--- src/rtl/series_pkg.sv ---
// Shared types and width helpers for the series demux.
// State encoding and default geometry.
package series_pkg;

  typedef enum logic [1:0] {
    IDLE,
    FILL,
    DONE
  } state_t;

  localparam int DEF_WIDTH = 100;

  function automatic int cnt_w(input int w);
    return $clog2(w + 1);
  endfunction

  function automatic int ptr_w(input int w);
    return (w > 1) ? $clog2(w) : 1;
  endfunction

endpackage

--- src/rtl/series_demux_lsb.sv ---
// Lowest-set-bit priority encoder.
// Index 0 wins, matching the mux chain order.
module lsb_finder
  import series_pkg::*;
#(
  parameter int WIDTH = DEF_WIDTH,
  parameter int PTR_W = ptr_w(WIDTH)
) (
  input  logic [WIDTH-1:0] vector,
  output logic [PTR_W-1:0] idx,
  output logic             any
);

  // scan downward so the lowest set bit is the last writer
  always_comb begin
    idx = '0;
    any = |vector;
    for (int i = WIDTH - 1; i >= 0; i--) begin
      if (vector[i]) idx = PTR_W'(i);
    end
  end

endmodule

--- src/rtl/series_demux.sv ---
// Serial-to-parallel scatter into the positions of a select mask.
// Lowest selected index is filled first.
module series_demux
  import series_pkg::*;
#(
  parameter int WIDTH = DEF_WIDTH,
  parameter int CNT_W = $clog2(WIDTH + 1)
) (
  input  logic             clk,
  input  logic             rst_n,
  input  logic             start,
  input  logic [WIDTH-1:0] Sel,
  input  logic             bit_in,
  input  logic             bit_valid,
  output logic             bit_ready,
  output logic [WIDTH-1:0] y_out,
  output logic             out_valid,
  input  logic             out_ready,
  output logic             busy,
  output logic [CNT_W-1:0] fill_cnt
);

  localparam int PTR_W = ptr_w(WIDTH);

  state_t           state;
  state_t           nxt;
  logic [WIDTH-1:0] mask_r;
  logic [WIDTH-1:0] mask_clr;
  logic [PTR_W-1:0] ptr;
  logic             ptr_any;
  logic             take;

  lsb_finder #(
    .WIDTH (WIDTH),
    .PTR_W (PTR_W)
  ) u_lsb (
    .vector (mask_r),
    .idx    (ptr),
    .any    (ptr_any)
  );

  assign mask_clr  = mask_r & ~(WIDTH'(1) << ptr);
  assign bit_ready = (state == FILL);
  assign out_valid = (state == DONE);
  assign busy      = (state != IDLE);
  assign take      = bit_ready & bit_valid & ptr_any;

  // state register
  always_ff @(posedge clk or negedge rst_n) begin
    if (!rst_n) state <= IDLE;
    else        state <= nxt;
  end

  // next-state decode
  always_comb begin
    nxt = state;
    unique case (state)
      IDLE: if (start) nxt = (Sel != '0) ? FILL : DONE;
      FILL: if (take && mask_clr == '0) nxt = DONE;
      DONE: if (out_ready) nxt = IDLE;
      default: nxt = IDLE;
    endcase
  end

  // word assembly, mask consumption and fill count
  always_ff @(posedge clk or negedge rst_n) begin
    if (!rst_n) begin
      mask_r   <= '0;
      y_out    <= '0;
      fill_cnt <= '0;
    end else if (state == IDLE && start) begin
      mask_r   <= Sel;
      y_out    <= '0;
      fill_cnt <= '0;
    end else if (take) begin
      y_out[ptr] <= bit_in;
      mask_r     <= mask_clr;
      fill_cnt   <= fill_cnt + CNT_W'(1);
    end
  end

endmodule

--- config.mk ---
export PLATFORM = asap7
export DESIGN_NAME = series_demux
export DESIGN_NICKNAME = d
export VERILOG_FILES = /design/src/rtl/series_pkg.sv /design/src/rtl/series_demux_lsb.sv /design/src/rtl/series_demux.sv
export SDC_FILE = /design/constraint.sdc
export NUM_CORES = 1
export LEC_CHECK = 0
export ABC_AREA = 1
export ABC_CLOCK_PERIOD_IN_PS = 1310
export BUFFER_PORTS_ARGS = -buffer_cell BUFx4_ASAP7_75t_R
export CAP_MARGIN = 15
export CELL_PAD_IN_SITES_DETAIL_PLACEMENT = 2
export CELL_PAD_IN_SITES_GLOBAL_PLACEMENT = 2
export CORE_ASPECT_RATIO = 1.2
export CORE_MARGIN = 0.5
export CORE_UTILIZATION = 41
export CORNER = BC
export DETAILED_ROUTE_END_ITERATION = 10
export GPL_TIMING_DRIVEN = 1
export PLACE_DENSITY = 0.95
export SLEW_MARGIN = 20
export SYNTH_ARGS = -nofsm -noshare
export SYNTH_HDL_FRONTEND = slang
export SYNTH_SLANG_ARGS = --single-unit
--- constraint.sdc ---
# times in ps, capacitances in fF
create_clock -name clk -period 1310 [get_ports clk]
set_input_delay 262 -clock clk [delete_from_list [all_inputs] [get_ports clk]]
set_output_delay 262 -clock clk [all_outputs]
set_load 5 [all_outputs]
==> metrics.txt, run 1 <==
fraction of the cycle the final worst path needs between 60% and 70%; I/O Pins approximately 220; top cells by instance count after synthesis INVx1, DFFASRHQNx1, AO21x1; Seq cells post-synth 209; diode count 0; htree depth 1; post-CTS resize count 0; worst r2r dst state[0]; initial DRC count 449; Synth warnings 1; fmax roughly 1100 MHz; clk buf depth 3; Tot GR Track Use roughly 15%; Hold Vio Cnt, Final 0; CTS Sinks roughly 210; cell count after synthesis ~1900; layout cell share with drive strength beyond 1 between 10% and 20%; required time worst endpoint 1368 ps; Worst R2R Start mask_r[97]; arrival time at the worst endpoint roughly 940 ps; initial core utilization 41.3%; Synth area leader DFFASRHQNx1; Slew Limit Headroom -7.51%; final critical-path required period approximately 880 ps; routed len/inst ~3.2 um; Die Ht 26.7 um; Clock Latency Late Sink 65 ps; Final Setup Violations 0; WS Path Type flop to flop; reg-to-reg slack, setup 433 ps; CP max-delay cell DFFASRHQNx1; pin count of the biggest net entering global routing between 100 and 150; Worst setup SP type flop; most used flip-flop cell after synthesis DFFASRHQNx1; share of the synthesized area in the top cell type 35.1%; worst-path fanout max 10; row cnt between 90 and 100; Port Buffers 215; Layout Skew between 7 and 8 ps; grt ovf 0; asr flop ratio synth 100%; setup TNS 0 ps; worst slew pin tran 344 ps; # Max-Cap Violations 0; total power draw between 1 and 1.5 mW; TritonCTS buffer count 13; VDD IR max between 0.0015 and 0.002 V; vias between 15000 and 20000; vias in the first global route around 18000; first-pass GRT wire length 11.1 mm; crit path capture state[0]; CTS tree built; Post-Synthesis Cell Area around 230 sq um; DP Area 254 sq um; Non-Filler Instances between 2000 and 2500; vias per inst approximately 8.2; CP most frequent cell OAI21x1; Final Slew Violations 33; die width 22.4 um; drt first pass iters 4; Setup crit end kind flop; Hold Buf Count CTS 0; Fin Hold WS roughly 47 ps; Die Area roughly 600 sq um; top cells by area, synth DFFASRHQNx1, OAI21x1, AO21x1; status finished, violations left; Detail Placement HPWL approximately 5.5 mm; crit path from mask_r[97]; Remaining DRCs 0; count leader, synth INVx1; violated checks max-slew violations; Worst Hold Class flop to flop; clk root buf BUFx8; DRT Wirelength around 7.6 mm; Area growth syn-to-layout 15.6%; unrepaired setup endpoints after global routing false; fillers 3662; nets 2301; placed cells 2364; Routability Congestion 0.609; Lkg Pwr ~130 nW; core area ~550 sq um; CP peak stage delay 59 ps; Distinct cells, synth 29; Design Area, Final ~260 sq um; Seq/Total Area, Yosys a little over a third; # Post-CTS Setup Buffers 0; CTS clk-pin slew, worst paths between 15 and 20 ps; R2R depth 64; Avg Inst Size Synth between 0.1 and 0.15 sq um; P per Cell Area 5670 nW/um^2; Antenna Nets Post-Route 0
==> cells by family after synthesis <==
kind of cell | synth area share [%]
AOI/OAI and AO/OA | 31.1
buffers and inverters | 10.9
DFF | 35.1
other | 0.0194
and+or+nand+nor | 22.9
==> layer usage <==
metal / global-route usage (%) / vias to the layer above / wire length (um)
M5: 3.99 / 2 / 312
M6: 0 / 0 / 1
M2: 31.9 / 11200 / 2460
M1: - / 6807 / -
M3: 33.4 / 1431 / 4030
M7: 0 / - / 0
M4: 2.93 / 206 / 779
==> state kept, by name, indices dropped and copies added, names as in the netlist <==
| register | count |
|---|---|
| fill_cnt | 7 |
| state | 2 |
| y_out | 100 |
| mask_r | 100 |
==> worst max-delay path: cells and delay by family, from the launching register on <==
family | cells | cell delay (ps)
AOI/OAI and AO/OA | 52 | 591
and+or+nand+nor | 11 | 177
DFF | 1 | 59
buffers and inverters | 1 | 24
==> layout make-up <==
type | count | area, sq um | area share, %
Tap cell | 190 | 5.54 | 2.12
Clock buffer | 19 | 4.91 | 1.88
Tie cell | 209 | 9.14 | 3.50
Multi-Input combinational cell | 1180 | 122 | 46.7
Timing Repair Buffer | 231 | 24.6 | 9.43
Clock inverter | 2 | 0.219 | 0.0838
Sequential cell | 209 | 79.2 | 30.4
Inverter | 351 | 15.4 | 5.92
==> cell usage in the layout (no fill, tap or decap), types with 6 or more instances in the layout <==
cell type / n
NAND2x1: 106
INVx1: 347
OAI21x1: 165
NAND3x1: 29
AND3x1: 130
NOR3x1: 11
AO21x1: 195
TIEHIx1: 209
NOR2x1: 119
AOI21x1: 144
NOR2x2: 7
AO22x1: 6
AND4x1: 15
BUFx16f: 14
OA21x2: 9
AO32x1: 95
OR4x1: 48
BUFx4: 215
OA211x2: 21
AND5x1: 12
DFFASRHQNx1: 209
NAND2x2: 7
AO221x1: 12
AND2x2: 41
BUFx3: 9
==> report_power, final <==
group	switching, mW	leakage (nW)	internal, mW
sequential	0.104	22.2	0.272
clock	0.0909	5.01	0.106
combinational	0.574	104	0.334
==> how the worst min path moves through the flow <==
stage                         start   endpoint  slack [ps]  depth (start not counted)
after floorplan           y_out[89]  y_out[89]          48                          2
after global placement    y_out[90]  y_out[90]          46                          2
after detailed placement  y_out[14]  y_out[14]          48                          2
after CTS                 y_out[22]  y_out[22]          49                          2
after global routing      y_out[83]  y_out[83]          50                          2
final                      y_out[0]   y_out[0]          47                          2
==> through the flow <==
step | utilization (%) | setup WS, ps
floorplan | - | 562
global placement | 46.4 | 475
detailed placement | 46.4 | 458
CTS | 47.4 | 452
global route | 47.7 | 408
finish | 47.7 | 433
(Power assumes the default switching activity.)
==> inputs of run 2 (changes only) <==
ABC_AREA = 0   (was 1)
ABC_CLOCK_PERIOD_IN_PS = 830   (was 1310)
CORE_UTILIZATION = 38   (was 41)
PLACE_DENSITY = 0.9   (was 0.95)
clock period = 830 ps   (was 1310 ps; I/O delays follow)
==> metrics.txt, run 2 <==
Area growth syn-to-layout 15.7% (about the same); grt ovf 0 (unchanged); Avg Inst Size Synth 0.128 sq um (+5.4%); post-CTS resize count 0 (unchanged); routed len/inst 3.24 um (+2.3%); placed cells 2092 (-12%); Design Area, Final 237 sq um (-9.4%); Final Util 44.6% (-3.1 points); Synth area leader DFFASRHQNx1; nets 2027 (-12%); Place WS 144 ps (-313 ps); P per Cell Area 9000 nW/um^2 (+59%); I/O Pins 216 (unchanged); min setup slack post-route 120 ps (-313 ps); initial core utilization 38.6% (-2.7 points); Routability Congestion 0.609 (about the same); Setup crit end kind flop; Layout Skew 6.81 ps (-0.298 ps); most used flip-flop cell after synthesis DFFASRHQNx1; M2 usage 30.8% (-1.1 points); clk root buf BUFx8; Distinct cells, synth 35 (+21%); arrival time at the worst endpoint 756 ps (-179 ps); combinational power share 58.3% (-3.0 points); most frequent cells in the layout AO21x1, BUFx4, DFFASRHQNx1, TIEHIx1, INVx1; DRT Wirelength 6.85 mm (-9.6%); Detail Placement HPWL 5.18 mm (-6.6%); clock share of power 13.3% (about the same); M4 Usage GRT 2.15% (-0.77 points); layout cell share with drive strength beyond 1 23.3% (+7.6 points); reg-to-reg slack, setup 120 ps (-313 ps); status finished clean; Sw Ratio 49.6% (-2.3 points); htree depth 1 (unchanged); vias per inst 8.36 (+1.8%); Hold Vio Cnt, Final 0 (unchanged); Final Slew Violations 0 (-100%); DP Area 232 sq um (-8.7%); worst-path fanout max 40 (+30); count leader, synth AO21x1; Seq/Total Area, Yosys 38.8% (+3.7 points); initial DRC count 423 (-5.8%); Lkg Pwr 118 nW (-10%); total power draw 2.13 mW (+44%); Die Area 585 sq um (-2.2%); TritonCTS buffer count 13 (unchanged); worst slew pin tran 265 ps (-79.3 ps); Slew Limit Headroom 17.3% (+25 points); CTS clk-pin slew, worst paths 16 ps (about the same); GR Util M3 30.7% (-2.7 points); Most Crowded Layer GR M2; WL M4 646 um (-17%); CTS tree built; cell count after synthesis 1602 (-14%); Worst Hold Class flop to flop; M3 Routed Length 3.62 mm (-10%); top cells by instance count after synthesis AO21x1, DFFASRHQNx1, INVx1; CTS Sinks 209 (unchanged); diode count 0 (unchanged); Clock Latency Late Sink 65 ps (about the same); Seq pwr share 28.5% (+3.2 points); Tot GR Track Use 13.7% (-1.2 points); Top Registers mask_r (100), y_out (100), fill_cnt (7); vias in the first global route 16200 (-11%); final critical-path required period 710 ps (-167 ps); vias 17600 (-10%); Antenna Nets Post-Route 0 (unchanged); Post-Synthesis Cell Area 204 sq um (-9.4%); Pint 1.07 mW (+51%); commonest non-fill, non-tap cell in the layout AO21x1; NetSw 1.06 mW (+37%); Hold Buf Count CTS 0 (unchanged); # Max-Cap Violations 0 (unchanged); Non-Filler Instances 2112 (-12%); asr flop ratio synth 100% (unchanged); M2 Wirelength 2.38 mm (-3.1%); setup TNS 0 ps (unchanged); top cells by area, synth DFFASRHQNx1, AO21x1, AOI21x1; Port Buffers 215 (unchanged); drt first pass iters 5 (+1); share of the synthesized area in the top cell type 38.8% (+3.7 points); Synth warnings 1 (unchanged); Seq cells post-synth 209 (unchanged); required time worst endpoint 876 ps (-492 ps); Final Setup Violations 0 (unchanged); row cnt 93 (-2.1%); first-pass GRT wire length 9.99 mm (-10%); # Post-CTS Setup Buffers 0 (unchanged); pin count of the biggest net entering global routing 116 (-8.7%); unrepaired setup endpoints after global routing false; core area 530 sq um (-3.1%); clk buf depth 3 (unchanged); VDD IR max 0.00385 V (+140%); fraction of the cycle the final worst path needs 85.5% (+19 points); Worst setup SP type flop; die width 22.2 um (-1.1%); Remaining DRCs 0 (unchanged); Fin Hold WS 48.2 ps (+0.807 ps); WS Path Type flop to flop; Die Ht 26.4 um (-1.1%); fmax 1410 MHz (+23%)
[run 2: cell count changes after synthesis, sizes merged, moves of 30 or more]
cell   before  now
INV       351  167
AO21      195  317
OAI21     165   45
NOR2      126   10
AO32       95    3
OA21        9   81
NAND2     113   73
AND3      131  161
[run 2: power groups by stage]
stage               clock, mW  sequential, mW  combinational (mW)
finish                  0.282           0.606                1.24
global route            0.293           0.611                1.27
CTS                     0.283           0.602                1.22
detailed placement          0           0.609                1.22
global placement            0           0.605                1.20
floorplan                   0           0.540                1.10
[run 2: cells by family after synthesis]
kind of cell	Yosys count	share of synthesized area, %
buffers and inverters	297	8.56
AND/OR/NAND/NOR	440	19.9
AO/OA/AOI/OAI	652	32.5
flip-flops	209	38.8
other	1	0.0214
XOR/XNOR	3	0.235
[run 2: routing by layer]
metal  vias up  share of wire (%)
M1        6074                  -
M2       10200                 35
M3        1232                 53
M4         162                9.4
M5           0                3.0
M6           0                  0
M7           -                  0
[run 2: critical path: stages (launching register included)]
cell	delay (ps)
DFFASRHQNx1	54
AND2x4	22
OA211x2	22
OA211x2	23
OA211x2	22
OA211x2	23
OA211x2	22
OA211x2	22
OA211x2	22
OA211x2	22
OA211x2	23
OA211x2	22
OA211x2	22
OA211x2	23
OAI21x1	10
AOI211x1	13
OA21x2	20
OAI21x1	9
AO21x2	20
OA211x2	70
AND2x2	46
AO21x1	17
AND4x1	24
AND4x1	22
AND5x1	33
AO22x1	17
AO32x2	21
[run 2: final cells by class]
type,count,area (sq um)
clock buffers,17,4.23
clock inverters,3,0.262
fillers,3372,294
inverters,167,7.30
multi-input cells,1095,108
flip-flops and latches,209,79.2
well taps,186,5.42
tie cells,209,9.14
repair buffers,226,23.1
[run 2: worst paths after layout]
kind,from,end,cells after the start
min in group asynchronous,rst_n,fill_cnt[5],1
max in group asynchronous,rst_n,mask_r[56],2
min reg2reg,y_out[4],y_out[4],2
min,y_out[4],y_out[4],2
max reg2reg,mask_r[98],state[1],26
max,mask_r[98],state[1],26
==> inputs of run 3 (changes only) <==
ABC_AREA = 1   (was 0)
CORE_ASPECT_RATIO = 1.75   (was 1.2)
==> metrics.txt, run 3 (synthesis gave the netlist of run 1 again) <==
required time worst endpoint 888 ps (+12 ps); Antenna Nets Post-Route 0 (unchanged); fraction of the cycle the final worst path needs 101% (+15 points); drt first pass iters 5 (unchanged); core area 590 sq um (+11%); R2R depth 62 (+140%); Place WS -2.32 ps (-146 ps); initial core utilization 38.3% (-0.30 points); vias per inst 8.04 (-3.8%); unrepaired setup endpoints after global routing true; worst r2r dst state[0]; Worst setup SP type flop; min setup slack post-route -6.68 ps (-127 ps); CP max-delay cell DFFASRHQNx1; Hold Buf Count CTS 0 (unchanged); pin count of the biggest net entering global routing 117 (+0.86%); Final Slew Violations 0 (unchanged); CTS clk-pin slew, worst paths 14 ps (-2 ps); Final Setup Violations 2 (+2); most frequent cells in the layout INVx1, BUFx4, DFFASRHQNx1, TIEHIx1, AO21x1; reg-to-reg slack, setup -7 ps (-127 ps); worst slew pin tran 268 ps (+3.18 ps); Lkg Pwr 136 nW (+16%); Area growth syn-to-layout 18.6%; # Max-Cap Violations 0 (unchanged); grt ovf 0 (unchanged); first-pass GRT wire length 11.4 mm (+14%); VDD IR max 0.00242 V (-37%); WS Path Type flop to flop; Worst Hold Class flop to flop; row cnt 119 (+28%); htree depth 1 (unchanged); setup TNS -12.2 ps (-12.2 ps); crit path from mask_r[98]; vias 20000 (+13%); nets 2344 (+16%); DRT Wirelength 7.98 mm (+17%); CP most frequent cell OAI21x1; TritonCTS buffer count 13 (unchanged); Slew Limit Headroom 16.3% (-0.99 points); CP peak stage delay 54 ps (-16 ps); Port Buffers 215 (unchanged); layout cell share with drive strength beyond 1 18.2% (-5.1 points); CTS tree built; worst-path fanout max 4 (-90%); diode count 0 (unchanged); Tot GR Track Use 14.2% (+0.49 points); clk buf depth 3 (unchanged); routed len/inst 3.22 um (-0.86%); Hold Vio Cnt, Final 0 (unchanged); die width 19.4 um (-12%); Remaining DRCs 0 (unchanged); arrival time at the worst endpoint 895 ps (+139 ps); crit path capture state[0]; final critical-path required period 837 ps (+127 ps); Die Area 646 sq um (+10%); Layout Skew 7.64 ps (+0.826 ps); commonest non-fill, non-tap cell in the layout INVx1; Setup crit end kind flop; fmax 1200 MHz (-15%); P per Cell Area 9000 nW/um^2 (about the same); Top Registers mask_r (100), y_out (100), fill_cnt (7); Clock Latency Late Sink 66 ps (+2 ps); Worst R2R Start mask_r[98]; Routability Congestion 0.630 (+3.4%); Hold Path Depth 2 (unchanged); violated checks negative setup slack; CTS Sinks 209 (unchanged); Detail Placement HPWL 5.93 mm (+14%); I/O Pins 216 (unchanged); status finished, violations left; vias in the first global route 18800 (+16%); clk root buf BUFx8; fillers 3850 (+14%); Die Ht 33.2 um (+26%); initial DRC count 481 (+14%)
## run 3: cell count changes in the layout (fill, tap and decap cells not counted), sizes merged, moves of 30 or more
| cell | previous run | this run |
|---|---|---|
| INV | 170 | 354 |
| AO21 | 317 | 195 |
| OAI21 | 45 | 165 |
| NOR2 | 10 | 126 |
| AO32 | 3 | 95 |
| OA21 | 81 | 9 |
| BUF | 243 | 291 |
| NAND2 | 73 | 113 |
| AND3 | 161 | 131 |
## run 3: final cells by class
class                           instances  area [sq um]  area share (%)
Clock inverter                          4         0.700           0.261
Multi-Input combinational cell       1180           124            46.2
Tap cell                              238          6.94            2.59
Timing Repair Buffer                  274          28.3            10.6
Sequential cell                       209          79.2            29.6
Inverter                              351          15.5            5.78
Clock buffer                           17          4.18            1.56
Tie cell                              209          9.14            3.41
## run 3: layer usage
layer	share of wire (%)	track usage [%]	vias to the layer above	wire length [um]
M2	31	27.9	11500	2440
M3	56	32.9	1379	4450
M7	0.48	0	-	38
M4	8.8	2.40	221	700
M6	0	0	8	0
M1	-	-	6884	-
M5	4.3	5.36	8	346
## run 3: how the worst min path moves through the flow
stage                endpoint       from  slack [ps]
floorplan           y_out[89]  y_out[89]          48
finish               y_out[0]   y_out[0]          48
CTS                 y_out[90]  y_out[90]          48
global route        y_out[90]  y_out[90]          50
detailed placement  y_out[90]  y_out[90]          48
global placement    y_out[90]  y_out[90]          48
## run 3: power by group
part / internal [mW] / switching (mW)
Combinational: 0.574 / 0.950
Clock: 0.144 / 0.150
Sequential: 0.429 / 0.162
Total: 1.15 / 1.26
## run 3: repair_timing
item	4_1_cts	5_1_grt
gates cloned	0	0
pin swaps	1	5
resized for setup	4	16
setup endpoints to repair	2	2
hold endpoints to repair	0	0
setup buffers	1	20
## run 3: worst max-delay path, delay by kind of cell, from the launching register on
family                 cells  cell delay, ps
AOI/OAI and AO/OA         51             567
buffers and inverters      1              23
DFF                        1              54
and+or+nand+nor           10             174
## run 3: per-stage QoR
| stage | area [sq um] | utilization [%] | hold slack, ps | std cells | power [mW] |
|---|---|---|---|---|---|
| floorplan | 235 | - | 47.7 | 2073 | 1.78 |
| global placement | 258 | 43.7 | 47.7 | 2436 | 2.00 |
| detailed placement | 258 | 43.7 | 47.8 | 2436 | 2.03 |
| CTS | 263 | 44.6 | 48.1 | 2458 | 2.32 |
| global route | 268 | 45.4 | 49.6 | 2482 | 2.47 |
| finish | 268 | 45.4 | 47.6 | 2482 | 2.41 |
